===== src/rtl/powlib_ipseqgen_pkg.sv =====
// Shared powlib bus constants used by the IP sequence generator and its packer.
// Values mirror the powlib bus word layout: op field width and op codes.
package powlib_ipseqgen_pkg;
    localparam int POWLIB_BW  = 8;
    localparam int POWLIB_OPW = 4;
    localparam logic [POWLIB_OPW-1:0] POWLIB_OP_WRITE = 4'h0;
    localparam logic [POWLIB_OPW-1:0] POWLIB_OP_READ  = 4'h1;
endpackage


===== src/rtl/powlib_ipseqgen_packintr.sv =====
// Packs data, byte-enable and op into one powlib bus word.
// Layout, MSB first: {op, be, data}.
module powlib_ippackintr0
    import powlib_ipseqgen_pkg::*;
#(
    parameter int B_BPD = 4
) (
    input  logic [POWLIB_BW*B_BPD-1:0]                  data,
    input  logic [B_BPD-1:0]                            be,
    input  logic [POWLIB_OPW-1:0]                       op,
    output logic [POWLIB_OPW+B_BPD+POWLIB_BW*B_BPD-1:0] word
);
    assign word = {op, be, data};
endmodule


===== src/rtl/powlib_ipseqgen.sv =====
// Turns one (op, addr, len) command into a stream of single-beat powlib requests
// with incrementing addresses, counts read responses and pulses done at the end.
module powlib_ipseqgen
    import powlib_ipseqgen_pkg::*;
#(
    parameter          ID    = "IPSEQGEN",
    parameter int      EDBG  = 0,
    parameter int      B_BPD = 4,
    parameter int      B_AW  = POWLIB_BW*B_BPD,
    parameter int      LENW  = 8,
    localparam int     B_DW  = POWLIB_BW*B_BPD,
    localparam int     B_WW  = POWLIB_OPW+B_BPD+B_DW
) (
    input  logic                  clk,
    input  logic                  rst,
    input  logic [POWLIB_OPW-1:0] cmdop,
    input  logic [B_AW-1:0]       cmdaddr,
    input  logic [LENW-1:0]       cmdlen,
    input  logic [B_DW-1:0]       cmddata,
    input  logic                  cmdvld,
    output logic                  cmdrdy,
    output logic [B_AW-1:0]       wraddr,
    output logic [B_WW-1:0]       wrdata,
    output logic                  wrvld,
    input  logic                  wrrdy,
    input  logic [B_AW-1:0]       rdaddr,
    input  logic [B_WW-1:0]       rddata,
    input  logic                  rdvld,
    output logic                  rdrdy,
    output logic                  busy,
    output logic                  done,
    output logic                  stray
);
    localparam logic [1:0] S_IDLE  = 2'd0;
    localparam logic [1:0] S_ISSUE = 2'd1;
    localparam logic [1:0] S_WAIT  = 2'd2;
    localparam logic [1:0] S_DONE  = 2'd3;

    // Handshakes: a transfer happens on a cycle where valid and ready are both high;
    // wrvld/wraddr/wrdata never change while wrvld is high and wrrdy is low.
    logic [1:0]            state;
    logic [POWLIB_OPW-1:0] op_q;
    logic [B_DW-1:0]       data_q;
    logic [B_BPD-1:0]      be_q;
    logic [LENW-1:0]       len_q;
    logic [LENW:0]         beat_cnt;
    logic [LENW:0]         rsp_cnt;

    logic [LENW:0]         total;
    logic [LENW:0]         rsp_next;
    logic                  rsp_take;
    logic                  last_beat;
    logic                  is_write;
    logic [B_AW-1:0]       rd_field;
    logic [B_DW-1:0]       data_step;

    assign rdrdy = 1'b1;

    always_comb begin
        total     = {1'b0, len_q} + (LENW+1)'(1);
        rsp_take  = rdvld && (state == S_ISSUE || state == S_WAIT) && (rsp_cnt != total);
        rsp_next  = rsp_cnt + (LENW+1)'(rsp_take);
        last_beat = (beat_cnt == {1'b0, len_q});
        is_write  = (op_q == POWLIB_OP_WRITE);
        // Reads carry the return address in the low B_AW bits; writes carry a data count.
        rd_field  = data_q[B_AW-1:0] + B_AW'(B_BPD);
        data_step = is_write ? data_q + B_DW'(1) : B_DW'(rd_field);
    end

    always_ff @(posedge clk) begin
        if (rst) begin
            state    <= S_IDLE;
            op_q     <= '0;
            data_q   <= '0;
            be_q     <= '0;
            len_q    <= '0;
            beat_cnt <= '0;
            rsp_cnt  <= '0;
            wraddr   <= '0;
            wrvld    <= 1'b0;
            cmdrdy   <= 1'b1;
            busy     <= 1'b0;
            done     <= 1'b0;
            stray    <= 1'b0;
        end else begin
            rsp_cnt <= rsp_next;
            case (state)
                S_IDLE: begin
                    if (rdvld) stray <= 1'b1;
                    if (cmdvld) begin
                        op_q     <= cmdop;
                        wraddr   <= cmdaddr;
                        len_q    <= cmdlen;
                        be_q     <= '1;
                        data_q   <= (cmdop == POWLIB_OP_WRITE) ? cmddata : B_DW'(cmddata[B_AW-1:0]);
                        beat_cnt <= '0;
                        rsp_cnt  <= '0;
                        wrvld    <= 1'b1;
                        cmdrdy   <= 1'b0;
                        busy     <= 1'b1;
                        state    <= S_ISSUE;
                    end
                end
                S_ISSUE: begin
                    if (wrrdy) begin
                        if (last_beat) begin
                            wrvld <= 1'b0;
                            // A read whose responses all arrived early skips WAIT.
                            if (is_write || rsp_next == total) begin
                                done  <= 1'b1;
                                state <= S_DONE;
                            end else begin
                                state <= S_WAIT;
                            end
                        end else begin
                            beat_cnt <= beat_cnt + (LENW+1)'(1);
                            wraddr   <= wraddr + B_AW'(B_BPD);
                            data_q   <= data_step;
                        end
                    end
                end
                S_WAIT: begin
                    if (rsp_next == total) begin
                        done  <= 1'b1;
                        state <= S_DONE;
                    end
                end
                default: begin
                    done   <= 1'b0;
                    busy   <= 1'b0;
                    cmdrdy <= 1'b1;
                    state  <= S_IDLE;
                end
            endcase
        end
    end

    powlib_ippackintr0 #(.B_BPD(B_BPD)) u_pack (
        .data (data_q),
        .be   (be_q),
        .op   (op_q),
        .word (wrdata)
    );

    // Response payloads are not needed; only their arrival is counted.
    logic unused_rsp;
    assign unused_rsp = ^{rdaddr, rddata};

    if (EDBG != 0 && $bits(ID) > 0) begin : g_dbg
        logic [1:0] unused_dbg_state;
        assign unused_dbg_state = state;
    end
endmodule


===== config.mk =====
export PLATFORM = asap7
export DESIGN_NAME = powlib_ipseqgen
export DESIGN_NICKNAME = d
export VERILOG_FILES = /design/src/rtl/powlib_ipseqgen_pkg.sv /design/src/rtl/powlib_ipseqgen_packintr.sv /design/src/rtl/powlib_ipseqgen.sv
export SDC_FILE = /design/constraint.sdc
export NUM_CORES = 1
export LEC_CHECK = 0
export BUFFER_PORTS_ARGS = -buffer_cell BUFx2_ASAP7_75t_R
export CORE_ASPECT_RATIO = 0.7
export CORE_MARGIN = 3
export CORE_UTILIZATION = 40
export CORNER = BC
export DETAILED_ROUTE_END_ITERATION = 10
export HOLD_SLACK_MARGIN = 8.0
export PLACE_DENSITY = 0.72
export RECOVER_POWER = 100
export REMOVE_ABC_BUFFERS = 1
export SLEW_MARGIN = 20
export SYNTH_ARGS = -nofsm -noshare
export SYNTH_HDL_FRONTEND = slang
export SYNTH_SLANG_ARGS = --single-unit

===== constraint.sdc =====
# times in ps, capacitances in fF
create_clock -name clk -period 430 [get_ports clk]
set_clock_uncertainty 5 [all_clocks]
set_input_delay 43 -clock clk [delete_from_list [all_inputs] [get_ports clk]]
set_output_delay 43 -clock clk [all_outputs]
set_load 0.5 [all_outputs]

==> summary.txt, run 1 <==
Route
  – Final ANT Viol Nets: 0
  – Via count: 7588
  – Wirelength per Cell: between 2 and 2.5 um
  – Routed vias/inst: between 7 and 8
  – Drt total wl: ~2.5 mm
  – First-pass DRT Iterations: 4
  – DRC: 0
  – Detailed Route Iter0 Violations: between 200 and 250

Critical path
  – R2R setup slack: around 46 ps
  – Critical path, cell by cell: OR5x1 > OR5x2 > OR5x1 > OR4x2 > OR4x2 > OR3x1 > OR3x1 > XNOR2x1 > AO222x2 > AND2x4
  – R2R cell count: 10
  – Crit path max-delay family: simple AND/OR/NAND/NOR gates
  – CP bufs+invs: 0
  – Worst Setup Path Type: flip-flop to flip-flop
  – Element type at the critical path end: flip-flop
  – CP arrival: between 400 and 500 ps
  – CP peak stage delay: ~50 ps
  – CP required: ~480 ps
  – Reg2reg start: wraddr[6]$_SDFFE_PP0P_
  – Crit-path slowest cell: OR5x2
  – Crit Path Max Fanout: 6
  – Worst setup SP type: flip-flop
  – Worst r2r dst: wraddr[31]$_SDFFE_PP0P_

Cells and area
  – Diode count: 0
  – Area delta synth->final: 17.3%
  – Commonest non-fill, non-tap cell in the layout: BUFx2
  – Fin cells: around 1000
  – Design Area, Final: between 100 and 150 um^2
  – Fill count: 1210
  – Commonest non-fill, non-tap cells in the layout: 187 x BUFx2, 102 x DFFHQNx1, 101 x INVx1
  – Share of cells above drive strength 1: 0.443
  – Final nets: around 1100

Run status
  – Status: finished, final reports clean

Worst hold path
  – Hold Path Origin: cmdaddr[15]
  – Hold path cells: 4
  – Worst hold path class: input pin to flip-flop
  – WHS Endpoint: wraddr[15]$_SDFFE_PP0P_

Clock network
  – Post-CTS setup buffers: 0
  – Clock Sinks: ~100
  – CTS tree: done
  – H-tree Lvls: 3
  – Root Buffer Master: BUFx4
  – Worst-path clk slew: roughly 27 ps
  – CTS buffer count: 9
  – Latest clock arrival within the worst-skew pair: roughly 54 ps
  – Worst-case clock buffer depth: 2

GRT
  – Largest net degree at the start of global routing: 51
  – First-pass GRT wire length: ~3.7 mm
  – Vias in the first global route: about 6600
  – Total track usage: 0.0639
  – Grt ovf: 0

Place
  – Final Wtd Congestion: between 0.5 and 0.6
  – Area after DPL: slightly above 100 um^2
  – Setup WS pre-CTS: roughly 48 ps
  – Dpl hpwl: 1.88 mm
  – Placed Cells: a little under 1000
  – Number of buffers added on ports: approximately 160

Power and ir drop
  – Total Power: 1.16 mW
  – Switching Power: between 0.4 and 0.5 mW
  – Sw Ratio: 0.345
  – Internal power: around 0.76 mW
  – Clk pwr share: 0.221
  – Flop pwr share: 0.407
  – Maximum VDD drop: between 2 and 3 mV
  – PwrDens: around 11000 nW/um^2
  – Comb power frac: 0.371
  – Lkg Pwr: 66.6 nW

Synth
  – Seq/Total Area, Yosys: 0.324
  – Area contributors post-synth: DFFHQNx1 32%, AO21x1 5.7%, XNOR2x2 5.4%, INVx1 4.8%, OA21x2 4.3%
  – Unique masters post-synth: 42
  – Dominant synthesized flop cell: DFFHQNx1
  – Total number of yosys warnings: 1
  – Gate Count Post-Synth: between 700 and 800
  – #FFs+latches synth: slightly above 100
  – Mapped Avg Cell Area: 0.121 um^2
  – Cell type with the highest aggregate area in the netlist: DFFHQNx1
  – Top cell type's share of synthesized area: 0.324
  – Mapped Area: about 92 um^2
  – Ys async rst share: 0

Flow run
  – Max_cap viols: 0

STA
  – Final hold viol count: 0
  – Worst slew pin tran: between 150 and 200 ps
  – Max Freq: ~2600 MHz
  – Final Cycle Share: 0.893
  – Tmin final: 384 ps
  – Final critical-path setup slack: ~46 ps
  – Setup TNS: 0 ps
  – Final setup vio count: 0
  – Final Max Tran Viols: 0
  – RSZ-0062 raised after global routing: false
  – Normalized max-slew margin: 0.491

Floorplanning
  – Starting Density: 0.409
  – Core area: approximately 220 um^2
  – IO Count: roughly 230
  – Chip Width: roughly 24 um
  – Full die area: 451 um^2
  – Site row count: between 40 and 50
  – Die Span Y: between 15 and 20 um
repair_timing:
item,4_1_cts,5_1_grt
setup endpoints to repair,0,0
endpoints found under the hold margin,21,4
resized for setup,0,0
hold buffers,22,4
Yosys cell counts (5+ instances only):
library cell	count
DFFHQNx1	102
INVx1	101
AO21x1	60
BUFx2	47
AND2x2	39
OA21x2	39
NAND2x1	37
OR3x1	36
NOR2x1	34
XNOR2x2	31
OR2x2	29
AND3x1	25
OA211x2	24
AO32x1	23
AO22x1	19
AOI21x1	13
OAI21x1	12
OR4x1	11
XOR2x2	11
AND5x1	6
OR5x1	6
AND4x1	5
AO221x1	5
AO222x2	5
worst min-delay path: cells and delay by family:
family / cells / cell delay (ps)
buffers and inverters: 2 / 23
AO/OA/AOI/OAI: 2 / 15
flip-flops by register name (all words and copies together), names as in the netlist:
name	flops
beat_cnt	9
len_q	8
op_q	4
rsp_cnt	9
done	1
stray	1
wrvld	1
cmdrdy	1
data_q	32
wraddr	32
be_q	1
state	2
busy	1
kinds of logic after synthesis:
kind of cell	share of synthesized area
xor gates and xnor gates	0.0752
other	0.000476
AOI/OAI and AO/OA	0.264
DFF	0.324
buffers and inverters	0.0866
and+or+nand+nor	0.250
stage by stage:
step | utilization | hold WS [ps]
after global routing | 0.480 | 8.42
after CTS | 0.479 | 8.05
after detailed placement | 0.460 | 41.5
after global placement | 0.460 | 41.1
after floorplan | - | 32.7
final | 0.480 | 9.51
area by class of cell:
cell class | count | area [um^2] | share of cell area
Tie cell | 1 | 0.0437 | 0.000406
Sequential cell | 102 | 29.7 | 0.276
Inverter | 101 | 4.42 | 0.0410
Tap cell | 92 | 2.68 | 0.0249
Timing Repair Buffer | 193 | 14.2 | 0.131
Clock inverter | 5 | 1.05 | 0.00973
Clock buffer | 11 | 1.59 | 0.0147
Multi-Input combinational cell | 505 | 54.2 | 0.502
worst max path at each step:
| stage | from | end | slack (ps) | cells after the start |
|---|---|---|---|---|
| finish | wraddr[6]$_SDFFE_PP0P_ | wraddr[31]$_SDFFE_PP0P_ | 46 | 10 |
| global route | wraddr[6]$_SDFFE_PP0P_ | wraddr[31]$_SDFFE_PP0P_ | 40 | 10 |
| CTS | wraddr[4]$_SDFFE_PP0P_ | wraddr[31]$_SDFFE_PP0P_ | 49 | 10 |
| detailed placement | wraddr[6]$_SDFFE_PP0P_ | wraddr[31]$_SDFFE_PP0P_ | 48 | 10 |
| global placement | wraddr[6]$_SDFFE_PP0P_ | wraddr[31]$_SDFFE_PP0P_ | 49 | 10 |
| floorplan | state[0]$_SDFFE_PP0P_ | beat_cnt[8]$_SDFFE_PP0P_ | -16 | 8 |
power by group through the flow:
stage | clock network [mW] | logic [mW] | registers [mW]
floorplan | 0 | 0.324 | 0.481
global placement | 0 | 0.424 | 0.488
detailed placement | 0 | 0.426 | 0.488
CTS | 0.261 | 0.432 | 0.474
global route | 0.270 | 0.455 | 0.478
finish | 0.258 | 0.432 | 0.474
metal layers:
| metal | up-vias | global-route usage | wire length, um |
|---|---|---|---|
| M7 | - | 0 | 0 |
| M6 | 0 | 0 | 0 |
| M5 | 0 | 0.0199 | 127 |
| M4 | 89 | 0.0474 | 413 |
| M3 | 519 | 0.102 | 962 |
| M2 | 4046 | 0.147 | 979 |
| M1 | 2934 | - | - |
No activity file was read; power rests on OpenSTA's default activity.
==> run 2: changes to the inputs <==
--- a/config.mk
+++ b/config.mk
@@ -12,7 +12,7 @@
 export CORNER = BC
 export DETAILED_ROUTE_END_ITERATION = 10
 export HOLD_SLACK_MARGIN = 8.0
-export PLACE_DENSITY = 0.72
+export PLACE_DENSITY = 0.68
 export RECOVER_POWER = 100
 export REMOVE_ABC_BUFFERS = 1
 export SLEW_MARGIN = 20
==> run 2 against run 1 <==
  * Non-clock buffer count grew 1
  * Sequential power about the same
  * Register-to-register slack barely moved
  * Sequential share of layout area is essentially flat
  * Final area barely moved
  * Critical endpoint unchanged
  * First-iteration DRC count up 1.6%
  * Critical path type unchanged
  * Critical path depth is the same
  * Hold slack gained 0.91 ps
  * Core utilization hardly changed
==> summary.txt, run 2 (same netlist as run 1, synthesis figures left out) <==
Clock network
  – CTS tree: done (unchanged)
  – Latest clock arrival within the worst-skew pair: 52 ps (was 54 ps)
  – Worst-path clk slew: 23 ps (was 27 ps)
  – H-tree Lvls: 3 (unchanged)
  – CTS buffer count: 9 (unchanged)
  – Root Buffer Master: BUFx4 (unchanged)
  – Worst-case clock buffer depth: 2 (unchanged)
  – Clock Sinks: 102 (unchanged)
  – Post-CTS Resized: 0 (unchanged)

Floorplanning
  – Starting Density: 0.409 (unchanged)
  – Die Span Y: 18.7 um (unchanged)
  – Full die area: 451 um^2 (unchanged)
  – IO Count: 231 (unchanged)
  – Site row count: 46 (unchanged)
  – Chip Width: 24.1 um (unchanged)
  – Core area: 225 um^2 (unchanged)

Cells and area
  – Share of cells above drive strength 1: 0.444 (was 0.443)
  – Commonest non-fill, non-tap cell in the layout: BUFx2 (unchanged)
  – Diode count: 0 (unchanged)
  – Area delta synth->final: 17.2% (was 17.3%)
  – Fill count: 1176 (was 1210)
  – Design Area, Final: 108 um^2 (about the same)
  – Sequential cell area: 29.7 um^2 (unchanged)
  – Commonest non-fill, non-tap cells in the layout: 187 x BUFx2, 102 x DFFHQNx1, 101 x INVx1 (unchanged)
  – Multi-input logic area: 54.2 um^2 (unchanged)
  – Fin cells: 1011 (was 1010)
  – Regs by FF count: data_q x32, wraddr x32 (unchanged)
  – Final nets: 1067 (was 1066)

GRT
  – Vias in the first global route: 6486 (was 6605)
  – Total track usage: 0.0640 (was 0.0639)
  – First-pass GRT wire length: 3.63 mm (was 3.66 mm)
  – Grt ovf: 0 (unchanged)
  – Largest net degree at the start of global routing: 47 (was 51)

Route
  – Via count: 7410 (was 7588)
  – DRC: 0 (unchanged)
  – WL M3: 894 um (was 962 um)
  – Wirelength per Cell: 2.46 um (about the same)
  – Routed vias/inst: 7.33 (was 7.51)
  – M4 wire len: 416 um (was 413 um)
  – Drt total wl: 2.49 mm (was 2.48 mm)
  – DRT M2 WL: 997 um (was 979 um)
  – Final ANT Viol Nets: 0 (unchanged)
  – Uppermost layer routed: M5 (unchanged)
  – First-pass DRT Iterations: 4 (unchanged)
  – Detailed Route Iter0 Violations: 250 (was 246)

Critical path
  – R2R setup slack: 46 ps (about the same)
  – Worst setup SP type: flip-flop (unchanged)
  – Reg2reg start: wraddr[5]$_SDFFE_PP0P_ (was wraddr[6]$_SDFFE_PP0P_)
  – Worst Setup Path Type: flip-flop to flip-flop (unchanged)
  – CP required: 475 ps (was 480 ps)
  – CP arrival: 430 ps (was 435 ps)
  – R2R cell count: 10 (unchanged)
  – Crit Path Max Fanout: 6 (unchanged)
  – Element type at the critical path end: flip-flop (unchanged)
  – Worst r2r dst: wraddr[31]$_SDFFE_PP0P_ (unchanged)

Power and ir drop
  – Lkg Pwr: 66.6 nW (about the same)
  – Total Power: 1.16 mW (about the same)
  – PwrDens: 10700 nW/um^2 (was 10800 nW/um^2)
  – Maximum VDD drop: 2.68 mV (was 2.94 mV)

STA
  – RSZ-0062 raised after global routing: false (unchanged)
  – Worst slew pin tran: 155 ps (was 163 ps)
  – Normalized max-slew margin: 0.515 (was 0.491)
  – Tmin final: 384 ps (about the same)
  – Final Max Tran Viols: 0 (unchanged)
  – Final Cycle Share: 0.893 (about the same)
  – Final setup vio count: 0 (unchanged)
  – Max Freq: 2600 MHz (about the same)
  – Final hold viol count: 0 (unchanged)

Run status
  – Status: finished, final reports clean (unchanged)

Place
  – Placed Cells: 971 (was 968)
  – Final Wtd Congestion: 0.558 (was 0.551)
  – Dpl hpwl: 1.89 mm (was 1.88 mm)
  – Area after DPL: 104 um^2 (was 103 um^2)
  – Number of buffers added on ports: 157 (unchanged)

Worst hold path
  – Hold Path Origin: cmddata[29] (was cmdaddr[15])
  – WHS Endpoint: data_q[29]$_SDFFE_PP0P_ (was wraddr[15]$_SDFFE_PP0P_)
  – Worst hold path class: input pin to flip-flop (unchanged)
  – Hold path cells: 4 (unchanged)

Flow run
  – Max_cap viols: 0 (unchanged)
[run 2: worst max-delay path by stage]
| stage | from | to | slack [ps] | cells after the start |
|---|---|---|---|---|
| finish | wraddr[5]$_SDFFE_PP0P_ | wraddr[31]$_SDFFE_PP0P_ | 46 | 10 |
| global route | wraddr[5]$_SDFFE_PP0P_ | wraddr[31]$_SDFFE_PP0P_ | 39 | 10 |
| CTS | wraddr[5]$_SDFFE_PP0P_ | wraddr[31]$_SDFFE_PP0P_ | 48 | 10 |
| detailed placement | wraddr[6]$_SDFFE_PP0P_ | wraddr[31]$_SDFFE_PP0P_ | 49 | 10 |
| global placement | wraddr[6]$_SDFFE_PP0P_ | wraddr[31]$_SDFFE_PP0P_ | 50 | 10 |
| floorplan | state[0]$_SDFFE_PP0P_ | beat_cnt[8]$_SDFFE_PP0P_ | -16 | 8 |
[run 2: area by class of cell]
class,count,area share
tap,92,0.0249
multi-input combinational,505,0.503
timing repair buffer,194,0.133
sequential,102,0.276
tie,1,0.000406
clock inverter,3,0.00528
inverter,101,0.0410
clock buffer,13,0.0169
[run 2: critical path, cell delays in order (launching register included)]
cell      delay, ps
DFFHQNx1         48
OR5x1            46
OR5x2            50
OR5x1            42
OR4x2            37
OR4x2            35
OR3x1            30
OR3x1            27
XNOR2x1          16
AO222x2          31
AND2x4           14
[run 2: through the flow]
step	util	hold WS [ps]	setup WS, ps	TNS [ps]
2_1_floorplan	-	32.7	-15.9	-15.9
3_3_place_gp	0.462	40.6	50.5	0
3_5_place_dp	0.462	41.2	48.8	0
4_1_cts	0.478	8.23	48.2	0
5_1_grt	0.479	8.13	38.7	0
6_report	0.479	10.4	45.9	0
[run 2: per-layer routing]
layer,vias up,GRT usage
M1,2936,-
M2,3890,0.147
M3,493,0.0930
M4,91,0.0507
M5,0,0.0291
M6,0,0
M7,-,0
[run 2: what timing repair did]
action | 4_1_cts | 5_1_grt
setup buffers | 0 | 0
hold endpoints to repair | 17 | 7
hold buffers | 17 | 7
[run 2: power breakdown]
part,switching [mW],leakage (nW),internal (mW)
logic,0.205,48.2,0.227
clock network,0.134,1.84,0.115
registers,0.0498,16.6,0.424
total,0.389,66.6,0.767
==> run 3: changes to the inputs <==
--- a/config.mk
+++ b/config.mk
@@ -5,14 +5,14 @@
 export SDC_FILE = /design/constraint.sdc
 export NUM_CORES = 1
 export LEC_CHECK = 0
-export BUFFER_PORTS_ARGS = -buffer_cell BUFx2_ASAP7_75t_R
 export CORE_ASPECT_RATIO = 0.7
-export CORE_MARGIN = 3
+export CORE_MARGIN = 1.2
 export CORE_UTILIZATION = 40
 export CORNER = BC
 export DETAILED_ROUTE_END_ITERATION = 10
+export DONT_BUFFER_PORTS = 1
 export HOLD_SLACK_MARGIN = 8.0
-export PLACE_DENSITY = 0.68
+export PLACE_DENSITY = 0.59
 export RECOVER_POWER = 100
 export REMOVE_ABC_BUFFERS = 1
 export SLEW_MARGIN = 20
==> run 3 against run 2 <==
  * Setup slack worse by 1.5 ps
  * Register-to-register slack worse by 2 ps
  * Clock-buffer cell count down 1
  * First-iteration DRC count down 8.0%
  * Sequential cell count unchanged
  * Sequential power about the same
  * Critical path depth unchanged
==> summary.txt, run 3 (same netlist as run 1, synthesis figures left out) <==
Floorplanning
  – Site row count: 46 (unchanged)
  – Die Span Y: 15.1 um (was 18.7 um)
  – IO Count: 231 (unchanged)
  – Chip Width: 20.5 um (was 24.1 um)
  – Starting Density: 0.410 (was 0.409)
  – Full die area: 309 um^2 (was 451 um^2)
  – Core area: 224 um^2 (was 225 um^2)

Cells and area
  – Diode count: 0 (unchanged)
  – Share of cells above drive strength 1: 0.372 (was 0.444)
  – Finished Core Util: 0.447 (was 0.479)
  – Commonest non-fill, non-tap cells in the layout: 102 x DFFHQNx1, 101 x INVx1, 87 x BUFx2 (was 187 x BUFx2, 102 x DFFHQNx1, 101 x INVx1)
  – Fin cells: 906 (was 1011)
  – Final nets: 963 (was 1067)
  – Commonest non-fill, non-tap cell in the layout: DFFHQNx1 (was BUFx2)
  – Fill count: 1095 (was 1176)
  – Regs by FF count: data_q x32, wraddr x32 (unchanged)
  – Area delta synth->final: 9.01% (was 17.2%)

Route
  – Drt total wl: 2.30 mm (was 2.49 mm)
  – Detailed Route Iter0 Violations: 230 (was 250)
  – DRC: 0 (unchanged)
  – First-pass DRT Iterations: 4 (unchanged)
  – Routed vias/inst: 7.94 (was 7.33)
  – Wirelength per Cell: 2.54 um (was 2.46 um)
  – Via count: 7191 (was 7410)
  – Final ANT Viol Nets: 0 (unchanged)

GRT
  – Grt ovf: 0 (unchanged)
  – Vias in the first global route: 6706 (was 6486)
  – Total track usage: 0.0881 (was 0.0640)
  – First-pass GRT wire length: 3.47 mm (was 3.63 mm)
  – Largest net degree at the start of global routing: 47 (unchanged)

Power and ir drop
  – Maximum VDD drop: 2.37 mV (was 2.68 mV)
  – Lkg Pwr: 61.7 nW (was 66.6 nW)
  – PwrDens: 11500 nW/um^2 (was 10700 nW/um^2)

STA
  – Hold Worst Slack: 11.2 ps (was 10.4 ps)
  – Final setup vio count: 0 (unchanged)
  – Setup TNS: 0 ps (unchanged)
  – Final Max Tran Viols: 0 (unchanged)
  – Final critical-path setup slack: 44.4 ps (was 45.9 ps)
  – RSZ-0062 raised after global routing: false (unchanged)
  – Final hold viol count: 0 (unchanged)
  – Max Freq: 2590 MHz (was 2600 MHz)
  – Tmin final: 386 ps (was 384 ps)
  – Final Cycle Share: 0.897 (was 0.893)
  – Worst slew pin tran: 191 ps (was 155 ps)
  – Normalized max-slew margin: 0.402 (was 0.515)

Critical path
  – CP required: 477 ps (was 475 ps)
  – Worst setup SP type: flip-flop (unchanged)
  – CP arrival: 432 ps (was 430 ps)
  – Worst Setup Path Type: flip-flop to flip-flop (unchanged)
  – Crit Path Max Fanout: 6 (unchanged)
  – Reg2reg start: wraddr[6]$_SDFFE_PP0P_ (was wraddr[5]$_SDFFE_PP0P_)
  – Element type at the critical path end: flip-flop (unchanged)
  – Critical Path Source: wraddr[6]$_SDFFE_PP0P_ (was wraddr[5]$_SDFFE_PP0P_)

Place
  – Placed Cells: 808 (was 971)
  – Number of buffers added on ports: 0 (was 157)
  – Final Wtd Congestion: 0.554 (was 0.558)
  – Dpl hpwl: 1.63 mm (was 1.89 mm)
  – Setup WS pre-CTS: 46.3 ps (was 48.8 ps)

Flow run
  – Max_cap viols: 0 (unchanged)

Clock network
  – CTS buffer count: 9 (unchanged)
  – Clock Sinks: 102 (unchanged)
  – Worst-case clock buffer depth: 2 (unchanged)
  – Post-CTS setup buffers: 0 (unchanged)
  – Worst-path clk slew: 23 ps (about the same)
  – Root Buffer Master: BUFx4 (unchanged)
  – Latest clock arrival within the worst-skew pair: 52 ps (about the same)
  – H-tree Lvls: 3 (unchanged)
  – CTS tree: done (unchanged)
  – Post-CTS Resized: 0 (unchanged)

Worst hold path
  – Worst hold path class: input pin to flip-flop (unchanged)
  – Hold Path Origin: cmdaddr[15] (was cmddata[29])

Run status
  – Status: finished, final reports clean (unchanged)
## run 3: power by group
group          total [mW]  internal (mW)  switching, mW
logic               0.394          0.197          0.196
clock network       0.284          0.149          0.135
registers           0.475          0.424         0.0507
## run 3: cell type report
cell class,count,area [um^2],area share
multi-input combinational,505,54.2,0.540
sequential,102,29.7,0.297
timing repair buffer,90,6.60,0.0659
inverter,101,4.42,0.0441
tap,92,2.68,0.0268
clock buffer,12,2.23,0.0223
clock inverter,3,0.321,0.00320
tie,1,0.0437,0.000437
## run 3: metrics by stage
| stage | instance area [um^2] | power, mW |
|---|---|---|
| finish | 100 | 1.15 |
| global route | 100 | 1.19 |
| CTS | 99.9 | 1.15 |
| detailed placement | 91.7 | 0.857 |
| global placement | 91.7 | 0.852 |
| floorplan | 88.4 | 0.805 |
## run 3: final timing paths
kind,depth (start not counted),slack [ps],end
setup / recovery,10,44,wraddr[31]$_SDFFE_PP0P_
hold reg to reg,1,42,wraddr[15]$_SDFFE_PP0P_
setup reg to reg,10,44,wraddr[31]$_SDFFE_PP0P_
hold / removal,4,11,wraddr[15]$_SDFFE_PP0P_
## run 3: repair_timing
action | 4_1_cts | 5_1_grt
endpoints found under the setup margin | 0 | 0
hold buffers | 77 | 6
hold endpoints to repair | 65 | 6
## run 3: worst max-delay path: stages (launching register included)
cell and delay (ps):
DFFHQNx1 49, OR5x1 47, OR5x2 50, OR5x1 43
OR4x2 37, OR4x2 35, OR3x1 30, OR3x1 26
XNOR2x1 16, AO222x2 31, AND2x4 14
## run 3: layer usage
layer	wire length (um)	up-vias	part of all wire	track usage
M5	76	0	0.033	0.0207
M3	981	494	0.43	0.153
M6	0	0	0	0
M4	317	84	0.14	0.0496
M1	-	2727	-	-
M2	924	3886	0.40	0.210
M7	0	-	0	0
